## src/rtl/ibex_rvfi_trace_buffer.sv

```systemverilog
// ibex_rvfi_trace_buffer
//   Retirement-trace capture buffer fed from the RVFI retirement port. Keeps
//   the last Depth retired records in a circular memory. When the buffer is
//   full it either overwrites the oldest record (wrap mode) or discards the
//   new one. An optional PC-match trigger freezes capture PostTrig records
//   after the matching retirement. Records are drained through a valid/ready
//   read port.
//
// Ports
//   clk_i, rst_i            clock, asynchronous active-high reset
//   arm_i, clear_i          control pulses (arm capture / flush everything)
//   wrap_mode_i             1 = overwrite oldest when full, 0 = drop new
//   trig_en_i, trig_pc_i    PC-match trigger enable and address
//   rvfi_*                  retirement record inputs
//   rd_valid_o/rd_ready_i   read handshake, rd_record_o is the head entry
//                           {trap, intr, rd_addr, pc, insn, rd_wdata}
//   count_o, drop_cnt_o     occupancy and saturating lost-record count
//   state_o, triggered_o    0 IDLE, 1 ARMED, 2 POST, 3 FROZEN; trigger seen
module ibex_rvfi_trace_buffer #(
  parameter int unsigned Depth    = 16,
  parameter int unsigned PostTrig = 4,
  parameter int unsigned DropW    = 16
) (
  input  logic                       clk_i,
  input  logic                       rst_i,
  input  logic                       arm_i,
  input  logic                       clear_i,
  input  logic                       wrap_mode_i,
  input  logic                       trig_en_i,
  input  logic [31:0]                trig_pc_i,
  input  logic                       rvfi_valid,
  input  logic [31:0]                rvfi_pc_rdata,
  input  logic [31:0]                rvfi_insn,
  input  logic [4:0]                 rvfi_rd_addr,
  input  logic [31:0]                rvfi_rd_wdata,
  input  logic                       rvfi_trap,
  input  logic                       rvfi_intr,
  output logic                       rd_valid_o,
  input  logic                       rd_ready_i,
  output logic [102:0]               rd_record_o,
  output logic [$clog2(Depth+1)-1:0] count_o,
  output logic [DropW-1:0]           drop_cnt_o,
  output logic [1:0]                 state_o,
  output logic                       triggered_o
);

  localparam int unsigned AW = $clog2(Depth);
  localparam int unsigned CW = $clog2(Depth + 1);
  localparam logic [AW-1:0] PostInit = AW'(PostTrig);

  typedef enum logic [1:0] {
    IDLE   = 2'd0,
    ARMED  = 2'd1,
    POST   = 2'd2,
    FROZEN = 2'd3
  } state_e;

  state_e           r_state;
  logic [AW-1:0]    r_post_cnt;
  logic             r_triggered;
  logic [AW-1:0]    r_wr_ptr;
  logic [AW-1:0]    r_rd_ptr;
  logic [CW-1:0]    r_count;
  logic [DropW-1:0] r_drop;
  logic [102:0]     r_mem [Depth];

  logic [102:0] w_record;
  logic         w_full;
  logic         w_capture;
  logic         w_pop;
  logic         w_lost;
  logic         w_write;
  logic         w_rd_adv;
  logic         w_trig_hit;

  assign w_record   = {rvfi_trap, rvfi_intr, rvfi_rd_addr, rvfi_pc_rdata,
                       rvfi_insn, rvfi_rd_wdata};
  assign w_full     = (r_count == CW'(Depth));
  // clear_i wins over everything, so it masks both capture and pop.
  assign w_capture  = rvfi_valid & ((r_state == ARMED) | (r_state == POST)) & ~clear_i;
  assign w_pop      = (r_count != '0) & rd_ready_i & ~clear_i;
  // A capture into a full buffer with no simultaneous pop loses a record:
  // either the oldest (wrap mode) or the new one (stop mode).
  assign w_lost     = w_capture & w_full & ~w_pop;
  assign w_write    = w_capture & (~w_full | w_pop | wrap_mode_i);
  // The read pointer also moves when wrap mode overwrites the head.
  assign w_rd_adv   = w_pop | (w_lost & wrap_mode_i);
  assign w_trig_hit = w_capture & trig_en_i & (rvfi_pc_rdata == trig_pc_i);

  // Record storage has no reset; rd_record_o is only meaningful while
  // rd_valid_o is high.
  always_ff @(posedge clk_i) begin
    if (w_write) begin
      r_mem[r_wr_ptr] <= w_record;
    end
  end

  // Pointers, occupancy and dropped-record counter. Depth is a power of two,
  // so the pointers wrap naturally.
  always_ff @(posedge clk_i or posedge rst_i) begin
    if (rst_i) begin
      r_wr_ptr <= '0;
      r_rd_ptr <= '0;
      r_count  <= '0;
      r_drop   <= '0;
    end else if (clear_i) begin
      r_wr_ptr <= '0;
      r_rd_ptr <= '0;
      r_count  <= '0;
      r_drop   <= '0;
    end else begin
      if (w_write) begin
        r_wr_ptr <= r_wr_ptr + AW'(1);
      end
      if (w_rd_adv) begin
        r_rd_ptr <= r_rd_ptr + AW'(1);
      end
      if (w_capture & ~w_full & ~w_pop) begin
        r_count <= r_count + CW'(1);
      end else if (w_pop & ~w_capture) begin
        r_count <= r_count - CW'(1);
      end
      if (w_lost & ~(&r_drop)) begin
        r_drop <= r_drop + DropW'(1);
      end
    end
  end

  // Capture-control FSM. Dropped captures still advance the post-trigger
  // countdown, since they are still retirements after the trigger.
  always_ff @(posedge clk_i or posedge rst_i) begin
    if (rst_i) begin
      r_state     <= IDLE;
      r_post_cnt  <= '0;
      r_triggered <= 1'b0;
    end else if (clear_i) begin
      r_state     <= IDLE;
      r_post_cnt  <= '0;
      r_triggered <= 1'b0;
    end else begin
      unique case (r_state)
        IDLE: begin
          if (arm_i) begin
            r_state <= ARMED;
          end
        end
        ARMED: begin
          if (w_trig_hit) begin
            r_post_cnt  <= PostInit;
            r_triggered <= 1'b1;
            r_state     <= (PostTrig == 0) ? FROZEN : POST;
          end
        end
        POST: begin
          if (w_capture) begin
            if (r_post_cnt == AW'(1)) begin
              r_state <= FROZEN;
            end
            r_post_cnt <= r_post_cnt - AW'(1);
          end
        end
        FROZEN: begin
          if (arm_i) begin
            r_state     <= ARMED;
            r_triggered <= 1'b0;
          end
        end
        default: begin
          r_state <= IDLE;
        end
      endcase
    end
  end

  assign rd_record_o = r_mem[r_rd_ptr];
  assign rd_valid_o  = (r_count != '0);
  assign count_o     = r_count;
  assign drop_cnt_o  = r_drop;
  assign state_o     = r_state;
  assign triggered_o = r_triggered;

endmodule
```

## config.mk

```make
export PLATFORM = asap7
export DESIGN_NAME = ibex_rvfi_trace_buffer
export DESIGN_NICKNAME = d
export VERILOG_FILES = /design/src/rtl/ibex_rvfi_trace_buffer.sv
export SDC_FILE = /design/constraint.sdc
export NUM_CORES = 1
export LEC_CHECK = 0
export ABC_AREA = 1
export BUFFER_PORTS_ARGS = -buffer_cell BUFx2_ASAP7_75t_R
export CORE_UTILIZATION = 60
export CORNER = TC
export CTS_CLUSTER_SIZE = 12
export DETAILED_ROUTE_END_ITERATION = 12
export GPL_ROUTABILITY_DRIVEN = 1
export HOLD_SLACK_MARGIN = 6.0
export PLACE_DENSITY_LB_ADDON = 0.05
export SLEW_MARGIN = 20
export SYNTH_ARGS = -nofsm -noshare
export SYNTH_HDL_FRONTEND = slang
export SYNTH_SLANG_ARGS = --single-unit
export TNS_END_PERCENT = 5
```

## constraint.sdc

```tcl
# times in ps, capacitances in fF
create_clock -name clk_i -period 1230 [get_ports clk_i]
set_input_delay 184.5 -clock clk_i [delete_from_list [all_inputs] [get_ports clk_i]]
set_output_delay 184.5 -clock clk_i [all_outputs]
set_load 5 [all_outputs]
```

======== Word-level counts from Yosys, hierarchy flattened ========
Memory sizes are Yosys's and may differ from the RTL's.
Index checks and enable logic that the tools add are counted.
storage, ports and cells
  register bits ........................... 36
  memory bits (writable) .................. 1648
  input bits .............................. 143
  output and inout port bits .............. 128
  word-level logic and storage cells ...... 86
  memories ................................ 1
memory list
  name   depth  bits a word  read ports  clocked after memory_dff  write ports  line  RTL
  r_mem  16     103          1           0                         1            65    logic [102:0] r_mem [Depth];
cells by class
  add/sub/neg operators ................... 6
  equal/unequal tests ..................... 11
  muxes and demuxes ....................... 25
  bitwise operators ....................... 23
  reduce and logical (&&, ||, !) cells .... 13
operators with widths
  kind                                                                    number
  32-bit equality test                                                    1
  16-bit two-way mux                                                      2
  4-bit two-way mux                                                       7
  16-bit by 1-bit adder with 16-bit output (second input constant)        1
  16-bit AND reduction                                                    1
  5-bit two-way mux                                                       3
  1-bit bitwise AND                                                       14
  2-bit two-way mux                                                       5
  3-bit inequality test (second input constant)                           3
  3-bit nonzero test                                                      3
  4-bit by 1-bit adder with 4-bit output (second input constant)          2
  4-bit case mux with 2 select lines                                      1
  2-bit case mux with 3 select lines                                      1
  3-bit AND reduction                                                     2
  2-bit nonzero test                                                      3
  5-bit by 1-bit adder with 5-bit output (second input constant)          1
  5-bit equality test (second input constant)                             1
  1-bit two-way mux                                                       5
  1-bit inverter                                                          5
  5-bit nonzero test                                                      1
  5-bit by 1-bit subtractor with 5-bit output (second input constant)     1
  2-bit equality test (second input constant)                             2
  4-bit by 1-bit equality test with 1-bit output (second input constant)  1
  1-bit bitwise OR                                                        4
  other kinds (8)                                                         8

======== Logic depth before layout (Yosys ltp) ========
Gate-level depths: netlist (run 1).
  depth after elaboration ................. 10
  depth in mapped cells ................... 15
  mapped depth without buffers ............ 13

======== Worst setup path after synthesis (run 1) ========
Ideal clock, no wire load.
  kind .................................... input to register
  from .................................... in clear_i
  to ...................................... reg r_count[3], in the netlist count_o[3]
  library setup time ...................... 28.6 ps
  arrival time ............................ 515.1 ps
  required time ........................... 1201.4 ps
  slack ................................... 686.3 ps
  cell stages on the path ................. 14
  buffers on the path ..................... 2
  path through ............................ BUFx4f -> INVx1 -> BUFx2 -> AND2x2 -> INVx1 -> AO21x1 -> NAND2x1 -> INVx1 -> FAx1 -> INVx1 -> FAx1 -> XOR2x2 -> XOR2x2 -> OAI21x1
between the ends
  word-level cells in the longest chain between the ends .. 6
  elaborated cells on any way between the ends .. 11
  those cells by class .................... mux (2); bitwise (8); reduce/logical (1)
ends and longest elaborated chain
  element                                              line    RTL
  start: declaration                                   27      input logic clear_i,
  1-bit inverter                                       80, 81
  1-bit bitwise AND, on equally long branches          80, 81
  1-bit bitwise AND or 1-bit inverter (tied branches)  118     if (w_capture & ~w_full & ~w_pop) begin
  1-bit bitwise AND                                    118
  5-bit two-way mux                                    118
  5-bit two-way mux                                    106     end else if (clear_i) begin
  end signal: assignment                               119     r_count <= r_count + CW'(1);
  end signal: assignment                               121     r_count <= r_count - CW'(1);
  end: declaration                                     63      logic [CW-1:0] r_count;
Parallel ways exist; a longest one is shown, timed or not.
A chain may end at the register's enable or synchronous reset.

======== Worst setup path in the final report (run 1) ========
  from .................................... reg r_rd_ptr[0]
  to ...................................... out rd_record_o[53]
between the ends
  word-level cells in the longest chain between the ends .. 1
ends and longest elaborated chain
  element                   line  RTL
  start: declaration        62    logic [AW-1:0] r_rd_ptr;
  start signal: assignment  116   r_rd_ptr <= r_rd_ptr + AW'(1);
  memory 16 x 103 bit       --
  end: declaration          40    output logic [102:0] rd_record_o,
Every way passes these cells.

==> run metrics, run 1 <==
nets 8718; ys flop type DFFHQNx1; Layout area overhead 2.823%; die width 48.45 um; All-Layer GR Usage 14.65%; Sw Ratio 32.53%; Max Cap Viol 0; Placement Cell Area 1250 um2; routed length per instance 3.254 um; CTS tree built; Comb pwr share 34.1%; DR vias/cell slightly above 9; row cnt 171; PD cells 4600 nW/um2; DR pass1 iterations 6; min cycle time layout 890.4 ps; status finished, final reports clean; DRT iter0 DRCs 1414; share of layout cells above drive strength 1 8.347%; first-pass GRT wire length 44.28 mm; most common cell after layout, fill and taps aside DFFHQNx1; grt total ovfl 0; RSZ-0062 raised after global routing no; Sw Pwr 1.992 mW; worst skew pair latency 114 ps; Detail Route Antenna Nets 0; GP Congestion 0.5563; die height 48.45 um; Max Fclk ~1.1 GHz; commonest cells after routing, fill and taps aside 1648 x DFFHQNx1, 1388 x AO21x1, 1270 x OAI21x1; hold_buf cts 0; Worst Skew approximately 12 ps; internal power around 4.1 mW; Seq/Total Area, Yosys 38.17%; Worst IR Drop VDD 2076 uV; final setup TNS 0 ps; share of power burned in the clock network 32.5%; Pins Over Slew Limit 0; M3 wire length 14.80 mm; period utilization 72.39%; Synth Cell Area 1295 um2; largest net degree at the start of global routing 139; Flop pwr share around a third; Final Instance Area about 1300 um2; vias in the first global route 76860; worst-margin pin slew ~300 ps; via count 84360; post-cts resize count 0; CP Class reg2out; M2 Wirelength 11.24 mm; crit start category flop; Final setup viols 0; Post-Syn Area per Cell 0.1432 um2; Inserted Diodes 0; Worst Path Max Fanout approximately 130; drt drc 0; Synth Register Bits roughly 1700; Clock transition at path regs about 12 ps; die area 2348 um2; routed wl M4 2.723 mm; initial core utilization 60.45%; hpwl dp 15.58 mm; setup repair bufs after CTS 0; Core ar. 2142 um2; synthesized instance count around 9000; required time worst endpoint 1046 ps; routed wire length 29.34 mm; async set or reset register ratio after synthesis 2.138%; # IOs 271; Yosys cell types 42; Root Buffer BUFx16f; LEAKAGE 1217 nW; depth of the CTS H-tree 4; clock tree buffer depth 3; yosys synthesis warning count 1; # port buffers 270; Hold Path Class reg2reg; slew margin rel. 6.547%; Num CTS Buffers 158; Final Hold Fails 0; clk sink count approximately 1700; critical path arrival 706 ps; Crit. End Element primary output
## cell families (layout without fill, tap and decap cells)
group                      count (synthesis)  in the layout  synth area share (%)
xor gates and xnor gates                  25             25                0.3097
DFF                                     1684           1684                 38.17
adders and majority gates                  2              2               0.03153
and+or+nand+nor                         2614           2614                 25.04
buffers and inverters                   1194            705                 7.760
AOI/OAI and AO/OA                       3524           3524                 28.69
other                                      1             36              0.003378
## stage by stage
stage               cells  setup slack, ps  power, mW  util, %  hold slack [ps]
floorplan            9079            686.3      3.865        -            49.35
global placement     8822            444.9      4.154    58.35            50.81
detailed placement   8822            432.8      4.162    58.35            51.40
CTS                  8999            361.2      6.119    61.81            51.66
global route         9018            337.9      6.282    62.16            51.76
finish               9018            339.6      6.124    62.16            51.23
## final timing paths
path                         startpoint               to  slack, ps  cells after the start
max                         r_rd_ptr[0]  rd_record_o[53]        340                      9
max in group asynchronous         rst_i    r_post_cnt[3]       1081                      3
min in group asynchronous         rst_i       count_o[0]        109                      3
min reg2reg                r_mem[12][6]     r_mem[12][6]         51                      1
max reg2reg                  state_o[1]     r_mem[6][67]        541                     13
min                        r_mem[12][6]     r_mem[12][6]         51                      1
## routing by layer
metal | global-route usage, % | share of wire, %
M2 | 35.22 | 38
M3 | 30.98 | 50
M5 | 2.257 | 1.9
M6 | 0 | 0.010
M7 | 0 | 0.048
M4 | 2.570 | 9.3
## state kept, by name, summed over array words and instances (netlist names)
register     count
r_post_cnt       4
r_wr_ptr         4
count_o          5
r_rd_ptr         4
r_mem         1648
drop_cnt_o      16
state_o          2
triggered_o      1
## layout make-up
type / count / area (um2)
timing repair buffer: 424 / 44.06
sequential: 1684 / 494.2
tie: 36 / 1.575
clock buffer: 171 / 72.86
inverter: 104 / 4.811
tap: 428 / 12.48
clock inverter: 6 / 1.283
fill: 10890 / 810.4
multi-input combinational: 6165 / 700.0
## critical path, cell delays in order, from the launching register on
cell         delay, ps
DFFASRHQNx1         75
BUFx6f              48
BUFx3              104
BUFx10              94
AO21x1              37
AO21x1              16
AND3x1              28
NOR2x1              11
AO32x1              40
BUFx2               30
## synth_stat cells, types with 103 or more instances
cell	number	area, um2
BUFx3	222	19.42
DFFHQNx1	1648	480.6
OR3x1	298	26.07
BUFx2	668	48.70
AO21x1	1388	121.4
OAI21x1	1270	148.1
NAND2x1	702	61.41
AOI21x1	692	80.71
NAND3x1	1255	201.3
BUFx6f	114	16.62
AO32x1	103	12.01
NOR2x1	216	18.90
## power by group through the flow
stage / clock, mW / combinational, mW / sequential [mW]
floorplan: 0 / 1.79 / 2.07
global placement: 0 / 2.07 / 2.09
detailed placement: 0 / 2.07 / 2.09
CTS: 1.99 / 2.08 / 2.05
global route: 2.05 / 2.18 / 2.06
finish: 1.99 / 2.09 / 2.05
Note: power is estimated with default switching activity, not from simulation.
==> inputs of run 2 (changes only) <==
==> constraint.sdc (replaced) <==
# times in ps, capacitances in fF
create_clock -name clk_i -period 910 [get_ports clk_i]
set_input_delay 136.5 -clock clk_i [delete_from_list [all_inputs] [get_ports clk_i]]
set_output_delay 136.5 -clock clk_i [all_outputs]
set_load 5 [all_outputs]
==> run 2 against run 1 <==
The flow now finishes with violations (slew limit). Final cell count grew 0.41%. Routed wire length grew 0.93%. Worst hold slack lost 0.18 ps.
==> run metrics, run 2 (synthesis results as in run 1) <==
final setup TNS 0 ps (unchanged); routed wire length 29.62 mm (+0.93%); period utilization between 80% and 90%; share of layout cells above drive strength 1 8.740% (+0.39 points); Worst Path Max Fanout 72 (-45%); status finished with violations; vias in the first global route 76510 (-0.46%); Largest register FFs 1648 (unchanged); RSZ-0062 raised after global routing no; Hold Path Class reg2reg; failing checks slew limit; Clock transition at path regs 14 ps (about the same); Inserted Diodes 0 (unchanged); first-pass GRT wire length 44.58 mm (+0.67%); critical path arrival 631 ps (-75 ps); # port buffers 270 (unchanged); slowest CP cell DFFASRHQNx1; Final Hold Fails 0 (unchanged); LEAKAGE 1228 nW (+0.91%); die area 2348 um2 (unchanged); Root Buffer BUFx16f; crit start category flop; post-cts resize count 0 (unchanged); Worst Skew 11.36 ps (-0.6950 ps); largest net degree at the start of global routing 116 (-17%); Num CTS Buffers 158 (unchanged); initial core utilization 60.45% (unchanged); most common cell after layout, fill and taps aside DFFHQNx1; Top reg by flops r_mem; worst-margin pin slew 334.9 ps (+35.85 ps); Core ar. 2142 um2 (unchanged); Placement Cell Area 1256 um2 (+0.53%); hold_buf cts 0 (unchanged); CP Class reg2out; setup repair bufs after CTS 0 (unchanged); All-Layer GR Usage 14.75% (+0.11 points); Crit. End Element primary output; clk sink count 1684 (unchanged); drt drc 0 (unchanged); grt total ovfl 0 (unchanged); DR pass1 iterations 4 (-2); Top cell by count, worst path AO21x1; worst skew pair latency 112 ps (-2 ps); CTS tree built; Layout area overhead 3.204%; DR vias/cell 9.369 (+0.16%); row cnt 171 (unchanged); Worst IR Drop VDD 2823 uV (+36%); via count 84840 (+0.57%); Detail Route Antenna Nets 0 (unchanged); commonest cells after routing, fill and taps aside 1648 x DFFHQNx1, 1388 x AO21x1, 1270 x OAI21x1; Final Instance Area 1336 um2 (+0.37%); # IOs 271 (unchanged); Largest stage delay, worst path 82 ps (-23 ps); clock tree buffer depth 3 (unchanged); GP Congestion 0.5520 (-0.77%); slew margin rel. -4.657% (-11 points); die width 48.45 um (unchanged); Min Hold Slack 51.05 ps (-0.1769 ps); routed length per instance 3.271 um (+0.52%); Max Cap Viol 0 (unchanged); hpwl dp 16.45 mm (+5.6%); required time worst endpoint 774 ps (-272 ps); PD cells 6225 nW/um2 (+35%); depth of the CTS H-tree 4 (unchanged); Pins Over Slew Limit 82 (+82); die height 48.45 um (unchanged); Max Fclk 1.303 GHz; min cycle time layout 767.6 ps; nets 8755 (+0.42%); DRT iter0 DRCs 1389 (-1.8%); Final setup viols 0 (unchanged); worst path cell trace BUFx10 -> BUFx24 -> BUFx3 -> AO21x1 -> AO21x1 -> NAND2x1 -> OA21x2 -> AO32x1 -> BUFx2
[run 2: final timing paths]
kind | startpoint | end | slack, ps | cells past startpoint
max in group asynchronous | rst_i | r_post_cnt[1] | 811 | 3
setup / recovery | r_rd_ptr[0] | rd_record_o[31] | 142 | 9
setup reg to reg | state_o[1] | r_mem[9][10] | 312 | 11
hold / removal | r_mem[15][85] | r_mem[15][85] | 51 | 1
hold reg to reg | r_mem[15][85] | r_mem[15][85] | 51 | 1
min in group asynchronous | rst_i | drop_cnt_o[3] | 64 | 3
[run 2: stage by stage]
stage | cells | util [%] | power [mW] | worst slack [ps]
floorplan | 9079 | - | 5.224 | 414.3
global placement | 8858 | 58.57 | 5.638 | 245.8
detailed placement | 8864 | 58.66 | 5.659 | 236.8
CTS | 9041 | 62.12 | 8.307 | 154.7
global route | 9055 | 62.39 | 8.523 | 117.3
finish | 9055 | 62.39 | 8.317 | 142.4
[run 2: cell type report]
type	instances	area [um2]
clock buffers	171	72.86
clock inverters	6	1.283
fillers	10710	805.5
inverters	104	4.811
multi-input cells	6165	700.0
flip-flops and latches	1684	494.2
well taps	428	12.48
tie cells	36	1.575
repair buffers	461	48.99
[run 2: worst max-delay path: cells and delay by family, from the launching register on]
family,cells,cell delay (ps)
buffers and inverters,4,212
AO/OA/AOI/OAI,4,122
AND/OR/NAND/NOR,1,13
flip-flops,1,82
[run 2: layer usage]
metal	global-route usage (%)	part of all wire, %	vias up	wire length, um
M7	0	0	-	0
M6	0	0	0	0
M5	1.982	1.8	2	531
M4	2.469	9.7	451	2872
M3	31.03	51	4686	14980
M2	36.07	38	49240	11230
M1	-	-	30460	-
[run 2: power breakdown]
| part | internal [mW] | switching, mW | total (mW) |
|---|---|---|---|
| logic | 1.19 | 1.67 | 2.86 |
| clock network | 1.82 | 0.865 | 2.69 |
| registers | 2.59 | 0.176 | 2.77 |
==> inputs of run 3 (changes only) <==
--- a/config.mk
+++ b/config.mk
@@ -7,7 +7,7 @@
 export LEC_CHECK = 0
 export ABC_AREA = 1
 export BUFFER_PORTS_ARGS = -buffer_cell BUFx2_ASAP7_75t_R
-export CORE_UTILIZATION = 60
+export CORE_UTILIZATION = 57
 export CORNER = TC
 export CTS_CLUSTER_SIZE = 12
 export DETAILED_ROUTE_END_ITERATION = 12
==> constraint.sdc (replaced) <==
# times in ps, capacitances in fF
create_clock -name clk_i -period 680 [get_ports clk_i]
set_input_delay 102 -clock clk_i [delete_from_list [all_inputs] [get_ports clk_i]]
set_output_delay 102 -clock clk_i [all_outputs]
set_load 5 [all_outputs]
==> run 3 against run 2 <==
The flow now finishes without violations. Critical endpoint is now rd_record_o[63]. Routed wire length increased by 3.4%. Sequential power rose by 34%. Design area up 0.74%. Power grew 34%. Combinational power up 34%. Critical path depth fell by 1. Worst hold slack got worse by 20 ps. Die area up 5.0%. Largest power group unchanged. Clock skew rose by 2.9 ps. Setup slack got worse by 110 ps.
==> run metrics, run 3 (synthesis results as in run 1) <==
Hold Path Class in2reg; Max Cap Viol 0 (unchanged); Inserted Diodes 0 (unchanged); Crit. End Element primary output; LEAKAGE 1249 nW (+1.8%); most common cell after layout, fill and taps aside DFFHQNx1; required time worst endpoint 578 ps (-196 ps); slew margin rel. 0.03358% (+4.7 points); hpwl dp 17.50 mm (+6.4%); Core ar. 2263 um2 (+5.7%); critical path arrival 543 ps (-88 ps); GP Congestion 0.5574 (+0.98%); Final Hold Fails 0 (unchanged); drt drc 0 (unchanged); DR vias/cell 9.392 (+0.24%); Max Fclk 1.549 GHz; die area 2466 um2 (+5.0%); Largest register FFs 1648 (unchanged); CTS tree built; initial core utilization 57.20% (-3.2 points); period utilization 94.92%; Final setup viols 0 (unchanged); RSZ-0062 raised after global routing no; depth of the CTS H-tree 4 (unchanged); launch point of the worst path r_rd_ptr[1]; worst-margin pin slew 319.9 ps (-15.01 ps); # IOs 271 (unchanged); via count 85820 (+1.2%); worst skew pair latency 116 ps (+4 ps); vias in the first global route 76890 (+0.50%); clock tree buffer depth 3 (unchanged); Root Buffer BUFx16f; dpl cells 8946 (+0.93%); status finished, final reports clean; final setup TNS 0 ps (unchanged); largest net degree at the start of global routing 126 (+8.6%); Top reg by flops r_mem; FF-to-FF Start state_o[1]; Worst Skew 14.25 ps (+2.891 ps); CP Class reg2out; setup repair bufs after CTS 0 (unchanged); DRT iter0 DRCs 1424 (+2.5%); Hold Path Origin clear_i; share of layout cells above drive strength 1 9.475% (+0.73 points); Placement Cell Area 1266 um2 (+0.80%); DR pass1 iterations 7 (+3); routed wire length 30.61 mm (+3.4%); Pins Over Slew Limit 0 (-100%); first-pass GRT wire length 45.53 mm (+2.1%); min cycle time layout around 650 ps; multi-input logic area 700.0 um2 (unchanged); Fillers 11420 (+6.7%); # port buffers 270 (unchanged); Worst IR Drop VDD 3973 uV (+41%); PD cells 8309 nW/um2 (+33%); nets 8822 (+0.77%); Detail Route Antenna Nets 0 (unchanged); register area 494.2 um2 (unchanged); post-cts resize count 0 (unchanged); All-Layer GR Usage 14.47% (-0.28 points); commonest cells after routing, fill and taps aside 1648 x DFFHQNx1, 1388 x AO21x1, 1270 x OAI21x1; Worst Path Max Fanout 48 (-33%); Layout area overhead 3.972%; die width 49.66 um (+2.5%); crit start category flop; grt total ovfl 0 (unchanged); Layout Cells excl Fill 9138 (+0.92%); Clock transition at path regs 13 ps (about the same); row cnt 176 (+2.9%); die height 49.66 um (+2.5%); routed length per instance 3.350 um (+2.4%); Final Instance Area 1346 um2 (+0.74%); Num CTS Buffers 158 (unchanged); clk sink count 1684 (unchanged)
[run 3: cell type report]
cell class | instances | area share (%)
multi-input combinational | 6165 | 52.00
sequential | 1684 | 36.71
clock buffer | 176 | 5.548
timing repair buffer | 528 | 4.236
tap | 441 | 0.9553
inverter | 104 | 0.3574
tie | 36 | 0.1170
clock inverter | 4 | 0.07365
[run 3: routing by layer]
layer / vias up / global-route usage, % / wire (um) / share of wire [%]
M1: 30600 / - / - / -
M2: 50020 / 35.87 / 12180 / 40
M3: 4706 / 30.02 / 15180 / 50
M4: 494 / 2.396 / 2680 / 8.8
M5: 0 / 2.075 / 573 / 1.9
M6: 0 / 0 / 0 / 0
M7: - / 0 / 0 / 0
[run 3: worst paths after layout]
| path | depth (start not counted) | slack (ps) | end |
|---|---|---|---|
| min in group asynchronous | 4 | 42 | triggered_o |
| hold reg to reg | 1 | 51 | r_mem[1][33] |
| setup / recovery | 8 | 35 | rd_record_o[63] |
| hold / removal | 3 | 31 | r_wr_ptr[3] |
| max in group asynchronous | 4 | 599 | drop_cnt_o[4] |
| setup reg to reg | 12 | 119 | r_mem[6][43] |
[run 3: power breakdown]
| group | total, mW | internal [mW] | switching, mW | leakage (nW) |
|---|---|---|---|---|
| registers | 3.70 | 3.47 | 0.236 | 359 |
| logic | 3.83 | 1.58 | 2.25 | 767 |
| clock network | 3.65 | 2.50 | 1.16 | 123 |
| total | 11.2 | 7.54 | 3.64 | 1250 |
[run 3: critical path, stage by stage (launching register included)]
cell and delay (ps):
DFFASRHQNx1 89, INVx4 66, BUFx10 62, AO21x1 29, AO21x1 17, AND3x1 27
NOR2x1 11, AO32x1 43, BUFx2 32
[run 3: through the flow]
stage | setup slack [ps] | power, mW | util, % | hold WS [ps]
3_3_place_gp | 126.9 | 7.587 | 55.91 | 50.47
3_5_place_dp | 130.4 | 7.599 | 55.95 | 51.03
5_1_grt | 20.10 | 11.47 | 59.48 | 24.65
4_1_cts | 24.37 | 11.20 | 59.30 | 7.838
2_1_floorplan | 218.8 | 6.990 | - | 49.35
6_report | 34.55 | 11.18 | 59.48 | 30.85
[run 3: what timing repair did]
action,in CTS,in global routing
setup endpoints to repair,0,0
endpoints found under the hold margin,35,0
hold buffers,3,0
